`src/rtl/cache_evict_ctrl.sv`:
```
// Purpose: miss-service sequencer choosing a victim way, writing back dirty lines, refilling and updating LRU.
// Latency: 4 cycles miss-to-done minimum (IDLE, SELECT, FILL with immediate pmem_resp, UPDATE).
// Backpressure: memory requests are level-held until pmem_resp; miss is held by the datapath until done.
module cache_evict_ctrl #(
    parameter int CNT_W = 16
) (
    input  logic             clk,
    input  logic             rst,
    input  logic             miss,
    input  logic [3:0]       valid,
    input  logic [3:0]       dirty,
    input  logic [1:0]       lru_way,
    input  logic             pmem_resp,
    output logic             lru_read,
    output logic             lru_load,
    output logic [3:0]       lru_hit,
    output logic [1:0]       victim_way,
    output logic             wb_sel,
    output logic             pmem_read,
    output logic             pmem_write,
    output logic [3:0]       way_load,
    output logic             done,
    output logic [CNT_W-1:0] evict_cnt,
    output logic [CNT_W-1:0] wb_cnt
);

    typedef enum logic [2:0] {
        S_IDLE      = 3'd0,
        S_SELECT    = 3'd1,
        S_WRITEBACK = 3'd2,
        S_FILL      = 3'd3,
        S_UPDATE    = 3'd4
    } state_t;

    localparam logic [CNT_W-1:0] CNT_MAX = {CNT_W{1'b1}};

    state_t           state_q, state_d;
    logic [1:0]       victim_q, victim_d;
    logic [CNT_W-1:0] evict_cnt_q, evict_cnt_d;
    logic [CNT_W-1:0] wb_cnt_q, wb_cnt_d;

    logic [1:0]       pick_way;
    logic             pick_found;
    logic             pick_valid;
    logic             pick_dirty;
    logic [3:0]       victim_oh;

    // Victim choice: first empty way wins; LRU only decides when the set is full.
    always_comb begin
        pick_way   = lru_way;
        pick_found = 1'b0;
        for (int i = 0; i < 4; i++) begin
            if (!pick_found && !valid[i]) begin
                pick_way   = 2'(i);
                pick_found = 1'b1;
            end
        end
        pick_valid = valid[pick_way];
        pick_dirty = dirty[pick_way];
        victim_oh  = 4'b0001 << victim_q;
    end

    // State, victim and statistics registers.
    always_ff @(posedge clk or posedge rst) begin
        if (rst) begin
            state_q     <= S_IDLE;
            victim_q    <= 2'd0;
            evict_cnt_q <= '0;
            wb_cnt_q    <= '0;
        end else begin
            state_q     <= state_d;
            victim_q    <= victim_d;
            evict_cnt_q <= evict_cnt_d;
            wb_cnt_q    <= wb_cnt_d;
        end
    end

    // Next-state, victim capture and saturating counter updates.
    always_comb begin
        state_d     = state_q;
        victim_d    = victim_q;
        evict_cnt_d = evict_cnt_q;
        wb_cnt_d    = wb_cnt_q;
        case (state_q)
            S_IDLE: begin
                if (miss) state_d = S_SELECT;
            end
            S_SELECT: begin
                victim_d = pick_way;
                state_d  = (pick_valid && pick_dirty) ? S_WRITEBACK : S_FILL;
                if (pick_valid && (evict_cnt_q != CNT_MAX))
                    evict_cnt_d = evict_cnt_q + CNT_W'(1);
            end
            S_WRITEBACK: begin
                if (pmem_resp) begin
                    state_d = S_FILL;
                    if (wb_cnt_q != CNT_MAX)
                        wb_cnt_d = wb_cnt_q + CNT_W'(1);
                end
            end
            S_FILL: begin
                if (pmem_resp) state_d = S_UPDATE;
            end
            S_UPDATE: begin
                state_d = S_IDLE;
            end
            default: begin
                state_d = S_IDLE;
            end
        endcase
    end

    // Strobes decode from the current state only, so reset clears them at once.
    always_comb begin
        lru_read   = 1'b0;
        lru_load   = 1'b0;
        lru_hit    = 4'b0000;
        wb_sel     = 1'b0;
        pmem_read  = 1'b0;
        pmem_write = 1'b0;
        way_load   = 4'b0000;
        done       = 1'b0;
        case (state_q)
            S_SELECT: begin
                lru_read = 1'b1;
            end
            S_WRITEBACK: begin
                pmem_write = 1'b1;
                wb_sel     = 1'b1;
            end
            S_FILL: begin
                pmem_read = 1'b1;
                if (pmem_resp) way_load = victim_oh;
            end
            S_UPDATE: begin
                lru_load = 1'b1;
                lru_hit  = victim_oh;
                done     = 1'b1;
            end
            default: begin
            end
        endcase
    end

    assign victim_way = victim_q;
    assign evict_cnt  = evict_cnt_q;
    assign wb_cnt     = wb_cnt_q;

endmodule

```
`config.mk`:
```
export PLATFORM = ihp-sg13g2
export DESIGN_NAME = cache_evict_ctrl
export DESIGN_NICKNAME = d
export VERILOG_FILES = /design/src/rtl/cache_evict_ctrl.sv
export SDC_FILE = /design/constraint.sdc
export NUM_CORES = 1
export LEC_CHECK = 0
export BUFFER_PORTS_ARGS = -buffer_cell sg13g2_buf_2
export CAP_MARGIN = 20
export CORE_MARGIN = 25
export CORE_UTILIZATION = 53
export DETAILED_ROUTE_END_ITERATION = 6
export PLACE_DENSITY = 0.82
export SLEW_MARGIN = 30
export SYNTH_ARGS = -nofsm -noshare
export SYNTH_HDL_FRONTEND = slang
export SYNTH_SLANG_ARGS = --single-unit
```
`constraint.sdc`:
```
create_clock -name clk -period 1.2 [get_ports clk]
set_input_delay 0 -clock clk [delete_from_list [all_inputs] [get_ports clk]]
set_output_delay 0 -clock clk [all_outputs]
set_load 0.05 [all_outputs]
```
==> impl_metrics.toml, run 1 <==
[floorplanning]
dieWidth_um = 133.9
dieArea_um2 = 17930
placementRows = 21
core_um2 = 6592
nWellTaps = 0
pin_count = 62
start_util = 0.5659
die_h_um = 133.9

[timing]
setup_viol = 0
setup-tns-final_ns = 0
hold_viol_final = 0
rsz0062_at_grt = "false"
slew_headroom = 0.8972
maxSlewViolCount = 0
period_minus_slack_ns = 1.122
fmax_ghz = 0.8913
period_share = 0.9349
tightest_slew_ns = 0.2578
drv_fanout = 0
fin_skew_ns = 0.004860

[cells_and_area]
seqCellArea_um2 = 1820
syn2layout_area_growth_pct = 21.16
nets = 311
most-common-layout-cells = "62 x buf_2, 33 x dfrbpq_1, 19 x buf_1"
final_common_cell = "buf_2"
drive_gt1_frac = 0.2947
final_cells = 302
insertedDiodeCount = 0
fillers = 325
multi_input_area_um2 = 1747

[power]
internal_power_mw = 2.703
power.share.switching = 0.3325
p_leak_nw = 153.1
vdd_drop_max_uv = 6278
clkPwrFrac = 0.154
combPwrFrac = 0.312
p_switching_mw = 1.347
pwr-share-seq = 0.535
p_per_area_nw_per_um2 = 896.1

[global_routing]
grt_overflow = 0
grt_pass1_wl_um = 11940
antenna_found_initial = 0
track_usage = 0.05980
grt_pass1_vias = 1842
grt_max_degree = 9

[worst_hold_path]
hold_depth = 3
worstHoldEndpoint = "state_q[0]$_DFFE_PP0P_"
hold_path_class = "primary input to flop"
min-delay-start = "miss"

[route]
drc = 0
drt_iter0_markers = 122
drt-total-wl_um = 7584
drt-pass1-iter-count = 4
wire_per_inst_um = 25.11
detail_route.vias_per_cell = 5.954
ant_nets = 0
dr_total_vias = 1798

[logic_synthesis]
synth_top_area_share = 0.4859
ys_seq_area_frac = 0.4859
ys_warn_count = 1
synthXorXnorAreaFrac = 0.05837
synthSimpleGateAreaFrac = 0.3127
syn_inst = 216
synth_comb_area_leader = "simple AND/OR/NAND/NOR gates"
ys_seq_elements = 37
synth_nets = 230
synth_area_leaders = "dfrbpq_1 49%, xor2_1 4.3%, nor4_2 4.1%"
ys_types = 31
muxShareOfSynthArea = 0.03405
dominantRegCellSynth = "dfrbpq_1"
syn_avg_cell_area_um2 = 17.27
synth_compound_area_frac = 0.06224
synth_area_leader_cell = "dfrbpq_1"
synthesis.area_um2 = 3730

[clocking]
postCtsHoldBufs = 0
h-tree-depth = 3
insertion_delay_ns = 0.22
cts.sinks = 37
path_clk_slew_ns = 0.05
clockRootBuffer = "buf_4"
clockBufferDepth = 2
cts_tree = "built"
numCtsBuffers = 9

[worst_setup_path]
cp-start-kind = "flop"
r2r_slack_ns = 0.08
path_max_fanout = 6
end_kind = "flop"
worst-setup-path-type = "flop to flop"
crit_required_ns = 1.29
r2r-start = "evict_cnt[10]$_DFFE_PP0P_"
r2r-end = "evict_cnt[10]$_DFFE_PP0P_"
reg2reg_depth = 4
cp.arrival_ns = 1.21

[place]
post-place-cells = 285
gp_congestion = 0.5087
portBuffers = 61
dpl.hpwl_um = 6004

[job]
drv_cap = 0

[outcome]
status = "complete, no violations"
[worst max-delay path, stage by stage (launching register included)]
cell      delay (ns)
dfrbpq_1        0.22
and4_2          0.24
nand4_1         0.25
and4_1          0.19
a21oi_1         0.09
[area by class of cell]
cell class / instances / share of cell area
flip-flops and latches: 37 / 0.4026
clock buffers: 13 / 0.03533
clock inverters: 3 / 0.003613
multi-input cells: 156 / 0.3866
repair buffers: 79 / 0.1550
inverters: 14 / 0.01686
[routing by layer]
metal	global-route usage	wire length, um	vias up
Metal1	-	-	965
Metal4	0	135	0
Metal5	0	0	-
Metal3	0.08950	3124	27
Metal2	0.1576	4323	806
[state kept, by name, indices dropped and copies added, names as in the netlist]
| register | cells |
|---|---|
| victim_way | 2 |
| state_q | 3 |
| evict_cnt | 16 |
| wb_cnt | 16 |
[per-stage QoR]
| step | hold slack [ns] | utilization | setup slack, ns | total power [mW] | area (um^2) |
|---|---|---|---|---|---|
| floorplan | 0.1346 | - | 0.006463 | 3.064 | 3736 |
| global placement | 0.2394 | 0.6548 | 0.1086 | 3.408 | 4316 |
| detailed placement | 0.2400 | 0.6548 | 0.09547 | 3.433 | 4316 |
| CTS | 0.002083 | 0.6843 | 0.01489 | 4.073 | 4511 |
| global route | 0.03452 | 0.6857 | 0.002305 | 4.249 | 4520 |
| finish | 0.01474 | 0.6857 | 0.07807 | 4.050 | 4520 |
[how the worst max path moves through the flow]
stage / endpoint / cells past startpoint / slack, ns / start
after floorplan: evict_cnt[14]$_DFFE_PP0P_ / 5 / 0.006 / evict_cnt[2]$_DFFE_PP0P_
after global placement: evict_cnt[11]$_DFFE_PP0P_ / 4 / 0.11 / evict_cnt[7]$_DFFE_PP0P_
after detailed placement: wb_cnt[14]$_DFFE_PP0P_ / 4 / 0.1 / wb_cnt[4]$_DFFE_PP0P_
after CTS: lru_hit[0] / 5 / 0.01 / state_q[0]$_DFFE_PP0P_
after global routing: wb_cnt[5]$_DFFE_PP0P_ / 5 / 0.002 / wb_cnt[0]$_DFFE_PP0P_
final: evict_cnt[10]$_DFFE_PP0P_ / 4 / 0.08 / evict_cnt[10]$_DFFE_PP0P_
[repair_timing]
item                                    CTS  global route
gates resized for setup                   1             3
pin swaps                                 1             0
endpoints found under the setup margin    6            11
setup buffers                             1             0
[logic make-up after synthesis]
group	Yosys count
mux	7
simple gates	110
flops	37
compound gates	24
xor+xnor	15
buf+inv	23
[power groups by stage]
stage	Clock [mW]	Sequential, mW	Combinational, mW
2_1_floorplan	0	2.44	0.623
3_3_place_gp	0	2.17	1.24
3_5_place_dp	0	2.18	1.25
4_1_cts	0.639	2.16	1.27
5_1_grt	0.692	2.20	1.36
6_report	0.622	2.17	1.26
[synth_stat cells (all sizes together), types with 3 or more instances]
| cell type | instances |
|---|---|
| dfrbpq | 37 |
| nand2 | 17 |
| nand3 | 16 |
| nor2 | 16 |
| inv | 14 |
| nor4 | 13 |
| xor2 | 11 |
| a21oi | 10 |
| and4 | 9 |
| buf | 9 |
| o21ai | 9 |
| and3 | 7 |
| mux2 | 7 |
| nand2b | 6 |
| nand4 | 6 |
| and2 | 5 |
| nor3 | 5 |
| nand3b | 4 |
| xnor2 | 4 |
| a21o | 3 |
Note: power is estimated with default switching activity, not from simulation.
==> inputs of run 2 (changes only) <==
Settings changed: ABC_CLOCK_PERIOD_IN_PS set to 1200, RECOVER_POWER set to 100.
==> run 2 against run 1 <==
Clock skew rose by 0.00069 ns. Cell area down 1.9%. Total power decreased by 1.7%. First-iteration DRC count down 5.7%. Utilization down 1.3 points. Flip-flop and latch count stayed put. Sequential power is essentially flat. Routed wire length shrank 0.62%. Register-to-register slack is essentially flat. Hold slack lost 0.0011 ns. Critical path depth rose by 2. Critical path type unchanged. Highest routed layer unchanged.
==> impl_metrics.toml, run 2 (synthesized netlist as in run 1, its figures left out) <==
[place]
gp_congestion = 0.5087
portBuffers = 61
dpl.hpwl_um = 6004

[timing]
tightest_slew_ns = 0.2596
period_minus_slack_ns = 1.115
fmax_ghz = 0.8968
hold_viol_final = 0
maxSlewViolCount = 0
rsz0062_at_grt = "false"
fin_skew_ns = 0.005555
hold_ws_ns = 0.01365
drv_fanout = 0
setup_viol = 0
setup-tns-final_ns = 0
period_share = 0.9293
slew_headroom = 0.8965

[cells_and_area]
multi_input_area_um2 = 1736
fillers = 352
drive_gt1_frac = 0.1656
nets = 311
syn2layout_area_growth_pct = 18.87
final_common_cell = "buf_1"
most-common-layout-cells = "57 x buf_1, 33 x dfrbpq_1, 25 x buf_2"
insertedDiodeCount = 0
seqCellArea_um2 = 1820

[job]
drv_cap = 0

[power]
vdd_drop_max_uv = 6004
p_leak_nw = 151.8
p_per_area_nw_per_um2 = 897.9

[worst_setup_path]
end_kind = "flop"
cp-start-kind = "flop"
max_stage_delay_ns = 0.23
path_max_fanout = 7
worst-setup-path-type = "flop to flop"
critical_path.top_delay_family = "simple AND/OR/NAND/NOR gates"
crit_required_ns = 1.29
crit_slowest_cell = "dfrbpq_1"
worstPathCellList = "nor2b_2, nand3_1, buf_2, buf_1, nor4_2, xor2_1"
cp.arrival_ns = 1.21
crit_buf_inv = 2

[global_routing]
track_usage = 0.05980
grt_pass1_wl_um = 11940
grt_pass1_vias = 1842
grt_max_degree = 9
antenna_found_initial = 0
grt_overflow = 0

[floorplanning]
nWellTaps = 0
pin_count = 62
placementRows = 21
dieArea_um2 = 17930
core_um2 = 6592
dieWidth_um = 133.9
start_util = 0.5659
die_h_um = 133.9

[clocking]
insertion_delay_ns = 0.22
cts_tree = "built"
h-tree-depth = 3
clockRootBuffer = "buf_4"
clockBufferDepth = 2
numCtsBuffers = 9
cts.sinks = 37
path_clk_slew_ns = 0.04

[route]
drt-total-wl_um = 7537
drt-pass1-iter-count = 4
detail_route.vias_per_cell = 5.940
wl_metal4_um = 146
drt-metal2-wl_um = 4239
wl_metal3_um = 3151
ant_nets = 0
dr_total_vias = 1794
drt_iter0_markers = 115
wire_per_inst_um = 24.96
drc = 0

[worst_hold_path]
hold_path_class = "primary input to flop"

[outcome]
status = "complete, no violations"
## run 2: worst register-to-register path: stages, from the launching register on
cell and delay (ns):
dfrbpq_1 0.23, nor2b_2 0.14, nand3_1 0.09, buf_2 0.13, buf_1 0.13, nor4_2 0.15
xor2_1 0.12
## run 2: power by group
| group | switching, mW | internal (mW) |
|---|---|---|
| clock | 0.301 | 0.320 |
| combinational | 0.854 | 0.344 |
| sequential | 0.181 | 1.98 |
| total | 1.34 | 2.64 |
## run 2: layer usage
metal,part of all wire,track usage,vias to the layer above
Metal5,0,0,-
Metal1,-,-,962
Metal4,0.019,0,0
Metal2,0.56,0.1576,805
Metal3,0.42,0.08950,27
## run 2: metrics by stage
stage / setup slack (ns) / power, mW / cell area (um^2) / instances / utilization
global route: 0.002543 / 4.186 / 4434 / 302 / 0.6727
detailed placement: 0.09547 / 3.433 / 4316 / 285 / 0.6548
global placement: 0.1086 / 3.408 / 4316 / 285 / 0.6548
finish: 0.08487 / 3.982 / 4434 / 302 / 0.6727
floorplan: 0.006463 / 3.064 / 3736 / 216 / -
CTS: 0.01489 / 4.073 / 4511 / 302 / 0.6843
## run 2: final timing paths
path	start	endpoint	slack, ns	cells past startpoint
max in group asynchronous	rst	evict_cnt[9]$_DFFE_PP0P_	0.74	4
max	state_q[1]$_DFFE_PP0P_	wb_cnt[8]$_DFFE_PP0P_	0.08	6
min	miss	state_q[0]$_DFFE_PP0P_	0.01	3
min reg2reg	evict_cnt[13]$_DFFE_PP0P_	evict_cnt[13]$_DFFE_PP0P_	0.29	1
max reg2reg	state_q[1]$_DFFE_PP0P_	wb_cnt[8]$_DFFE_PP0P_	0.08	6
min in group asynchronous	rst	wb_cnt[10]$_DFFE_PP0P_	0.09	2
## run 2: area by class of cell
class,instances,share of cell area
Timing Repair Buffer,79,0.1412
Inverter,14,0.01718
Clock buffer,13,0.03601
Sequential cell,37,0.4104
Clock inverter,3,0.003682
Multi-Input combinational cell,156,0.3916
## run 2: repair_timing
| item | 4_1_cts | 5_1_grt |
|---|---|---|
| hold buffers | 0 | 0 |
| pin swaps | 1 | 0 |
| endpoints found under the setup margin | 6 | 11 |
| setup buffers | 1 | 0 |
| gates resized for setup | 1 | 3 |
==> inputs of run 3 (changes only) <==
Settings changed: ABC_AREA set to 1.
==> run 3 against run 2 <==
The run now ends with negative setup slack unresolved. Sequential share of layout area decreased by 6.1 points. Global-route usage increased by 1.2 points. Routed wire length increased by 20%. Synthesized cell count increased by 15%. Utilization increased by 12 points. Non-clock buffer count increased by 75. Die area decreased by 0.31%. Via count increased by 21%. Worst setup slack got worse by 0.46 ns. Highest routed layer unchanged.
==> impl_metrics.toml, run 3 <==
[timing]
slew_headroom = 0.9010
period_minus_slack_ns = 1.572
fin_skew_ns = 0.005820
drv_fanout = 0
rsz0062_at_grt = "true"
period_share = 1.310
setup_viol = 32
fmax_ghz = 0.6361
hold_viol_final = 0
maxSlewViolCount = 0
tightest_slew_ns = 0.2482
worst_slack_ns = -0.3720

[cells_and_area]
drive_gt1_frac = 0.2384
final_common_cell = "buf_1"
insertedDiodeCount = 0
fin_util = 0.7919
syn2layout_area_growth_pct = 40.62
nets = 420
most-common-layout-cells = "113 x buf_1, 40 x nand3_1, 40 x buf_2"

[floorplanning]
start_util = 0.5632
dieWidth_um = 133.7
dieArea_um2 = 17870
pin_count = 62
placementRows = 21
nWellTaps = 0
die_h_um = 133.7
core_um2 = 6592

[route]
drt_iter0_markers = 160
drt-total-wl_um = 9046
drt-pass1-iter-count = 4
dr_total_vias = 2162
drc = 0
ant_nets = 0
detail_route.vias_per_cell = 5.260
wire_per_inst_um = 22.01

[power]
p_leak_nw = 115.2
vdd_drop_max_uv = 3604
p_per_area_nw_per_um2 = 750.8

[place]
dp_slack_ns = -0.3158
dpl.hpwl_um = 6636
portBuffers = 61
gp_congestion = 0.5028

[outcome]
violations = "negative setup slack"
status = "finished with violations"

[logic_synthesis]
synth_nets = 263
syn_avg_cell_area_um2 = 14.91
synth_top_area_share = 0.4883
synthTopCellsByCount = "40 x nand2_1, 40 x nand3_1, 37 x dfrbpq_1, 27 x inv_1, 17 x o21ai_1"
ys_warn_count = 1
ys_seq_elements = 37
synth_area_leader_cell = "dfrbpq_1"
synth_area_leaders = "dfrbpq_1 49%, nand3_1 9.8%, nand2_1 7.8%"
synthesis.area_um2 = 3712
ys_seq_area_frac = 0.4883
dominantRegCellSynth = "dfrbpq_1"
ys_types = 23
syn_inst = 249

[global_routing]
antenna_found_initial = 0
busiest_layer = "Metal2"
grt_overflow = 0
gr-usage-metal4 = 0
use_metal3 = 0.09707
grt_pass1_vias = 2133
grt_max_degree = 9
metal2_usage = 0.2019
track_usage = 0.07161
grt_pass1_wl_um = 14150

[worst_setup_path]
cp-start-kind = "flop"
end_kind = "flop"
cp.arrival_ns = 1.64
r2r-start = "wb_cnt[1]$_DFFE_PP0P_"
max_stage_delay_ns = 0.20
critical_path.top_delay_family = "simple AND/OR/NAND/NOR gates"
path_max_fanout = 6
r2r_slack_ns = -0.37
worst-setup-path-type = "flop to flop"
crit_slowest_cell = "dfrbpq_2"
worstPathCellList = "nand2_2, nor2_2, nand2_2, nor2b_2, nand2_2, nor2b_2, nand3_1, nor2b_2, nand3_1, nor2_2, nand2_2, nand2_2, buf_8, nand2_2, o21ai_1"
reg2reg_depth = 15
crit_buf_inv = 1
r2r-end = "wb_cnt[3]$_DFFE_PP0P_"
crit_path_frequent_cell = "nand2_2"
crit_required_ns = 1.27

[worst_hold_path]
min-delay-start = "valid[0]"
hold_depth = 5
hold_path_class = "primary input to flop"
worstHoldEndpoint = "victim_way[0]$_DFFE_PP0P_"

[clocking]
path_clk_slew_ns = 0.04
clockRootBuffer = "buf_4"
numCtsBuffers = 9
insertion_delay_ns = 0.23
cts.sinks = 37
cts_tree = "built"
clockBufferDepth = 2
h-tree-depth = 3

[job]
drv_cap = 0
-- run 3: per-layer routing --
| metal | vias to the layer above | wire length [um] | part of all wire |
|---|---|---|---|
| Metal1 | 1160 | - | - |
| Metal2 | 972 | 5571 | 0.62 |
| Metal3 | 30 | 3312 | 0.37 |
| Metal4 | 0 | 162 | 0.018 |
| Metal5 | - | 0 | 0 |
-- run 3: where the power goes --
group | internal (mW) | total [mW] | switching (mW)
sequential | 1.91 | 2.03 | 0.117
combinational | 0.406 | 1.26 | 0.855
clock | 0.320 | 0.628 | 0.309
total | 2.64 | 3.92 | 1.28
-- run 3: worst max path at each step --
stage / start / to / slack, ns / cells after the start
after floorplan: evict_cnt[1]$_DFFE_PP0P_ / evict_cnt[4]$_DFFE_PP0P_ / -0.54 / 10
after global placement: wb_cnt[0]$_DFFE_PP0P_ / wb_cnt[2]$_DFFE_PP0P_ / -0.20 / 15
after detailed placement: wb_cnt[0]$_DFFE_PP0P_ / wb_cnt[2]$_DFFE_PP0P_ / -0.32 / 15
after CTS: wb_cnt[0]$_DFFE_PP0P_ / wb_cnt[11]$_DFFE_PP0P_ / -0.24 / 15
after global routing: wb_cnt[0]$_DFFE_PP0P_ / wb_cnt[2]$_DFFE_PP0P_ / -0.48 / 15
final: wb_cnt[1]$_DFFE_PP0P_ / wb_cnt[3]$_DFFE_PP0P_ / -0.37 / 15
-- run 3: area by class of cell --
| cell class | instances | area, um^2 |
|---|---|---|
| multi-input combinational | 176 | 1798 |
| clock buffer | 13 | 159.7 |
| sequential | 37 | 1825 |
| inverter | 28 | 156.0 |
| fill | 301 | 1372 |
| timing repair buffer | 154 | 1265 |
| clock inverter | 3 | 16.33 |
-- run 3: kinds of logic after synthesis --
family	count (synthesis)	share of synthesized area
AO/OA/AOI/OAI	25	0.06109
AND/OR/NAND/NOR	131	0.3069
flip-flops	37	0.4883
buffers and inverters	36	0.06549
XOR/XNOR	20	0.07820
-- run 3: metrics by stage --
step	instance area, um^2	hold WS (ns)	power [mW]	TNS, ns	cells
5_1_grt	5220	0.01715	4.087	-12.20	411
4_1_cts	5220	0.006107	3.904	-5.641	407
3_5_place_dp	4741	0.2529	3.234	-6.328	357
6_report	5220	0.02020	3.919	-7.450	411
3_3_place_gp	4741	0.2433	3.193	-4.411	357
2_1_floorplan	3841	0.1452	2.834	-13.95	249
-- run 3: tightest hold or removal path, stage by stage --
cell	delay, ns
buf_2	0.06
inv_1	0.03
a21oi_1	0.05
nand2_1	0.04
o21ai_1	0.04
-- run 3: what timing repair did --
| item | in CTS | in global routing |
|---|---|---|
| gates resized for setup | 11 | 6 |
| endpoints found under the hold margin | 0 | 1 |
| setup buffers | 35 | 8 |
| hold buffers | 0 | 1 |
| pin swaps | 9 | 5 |
| endpoints found under the setup margin | 32 | 36 |
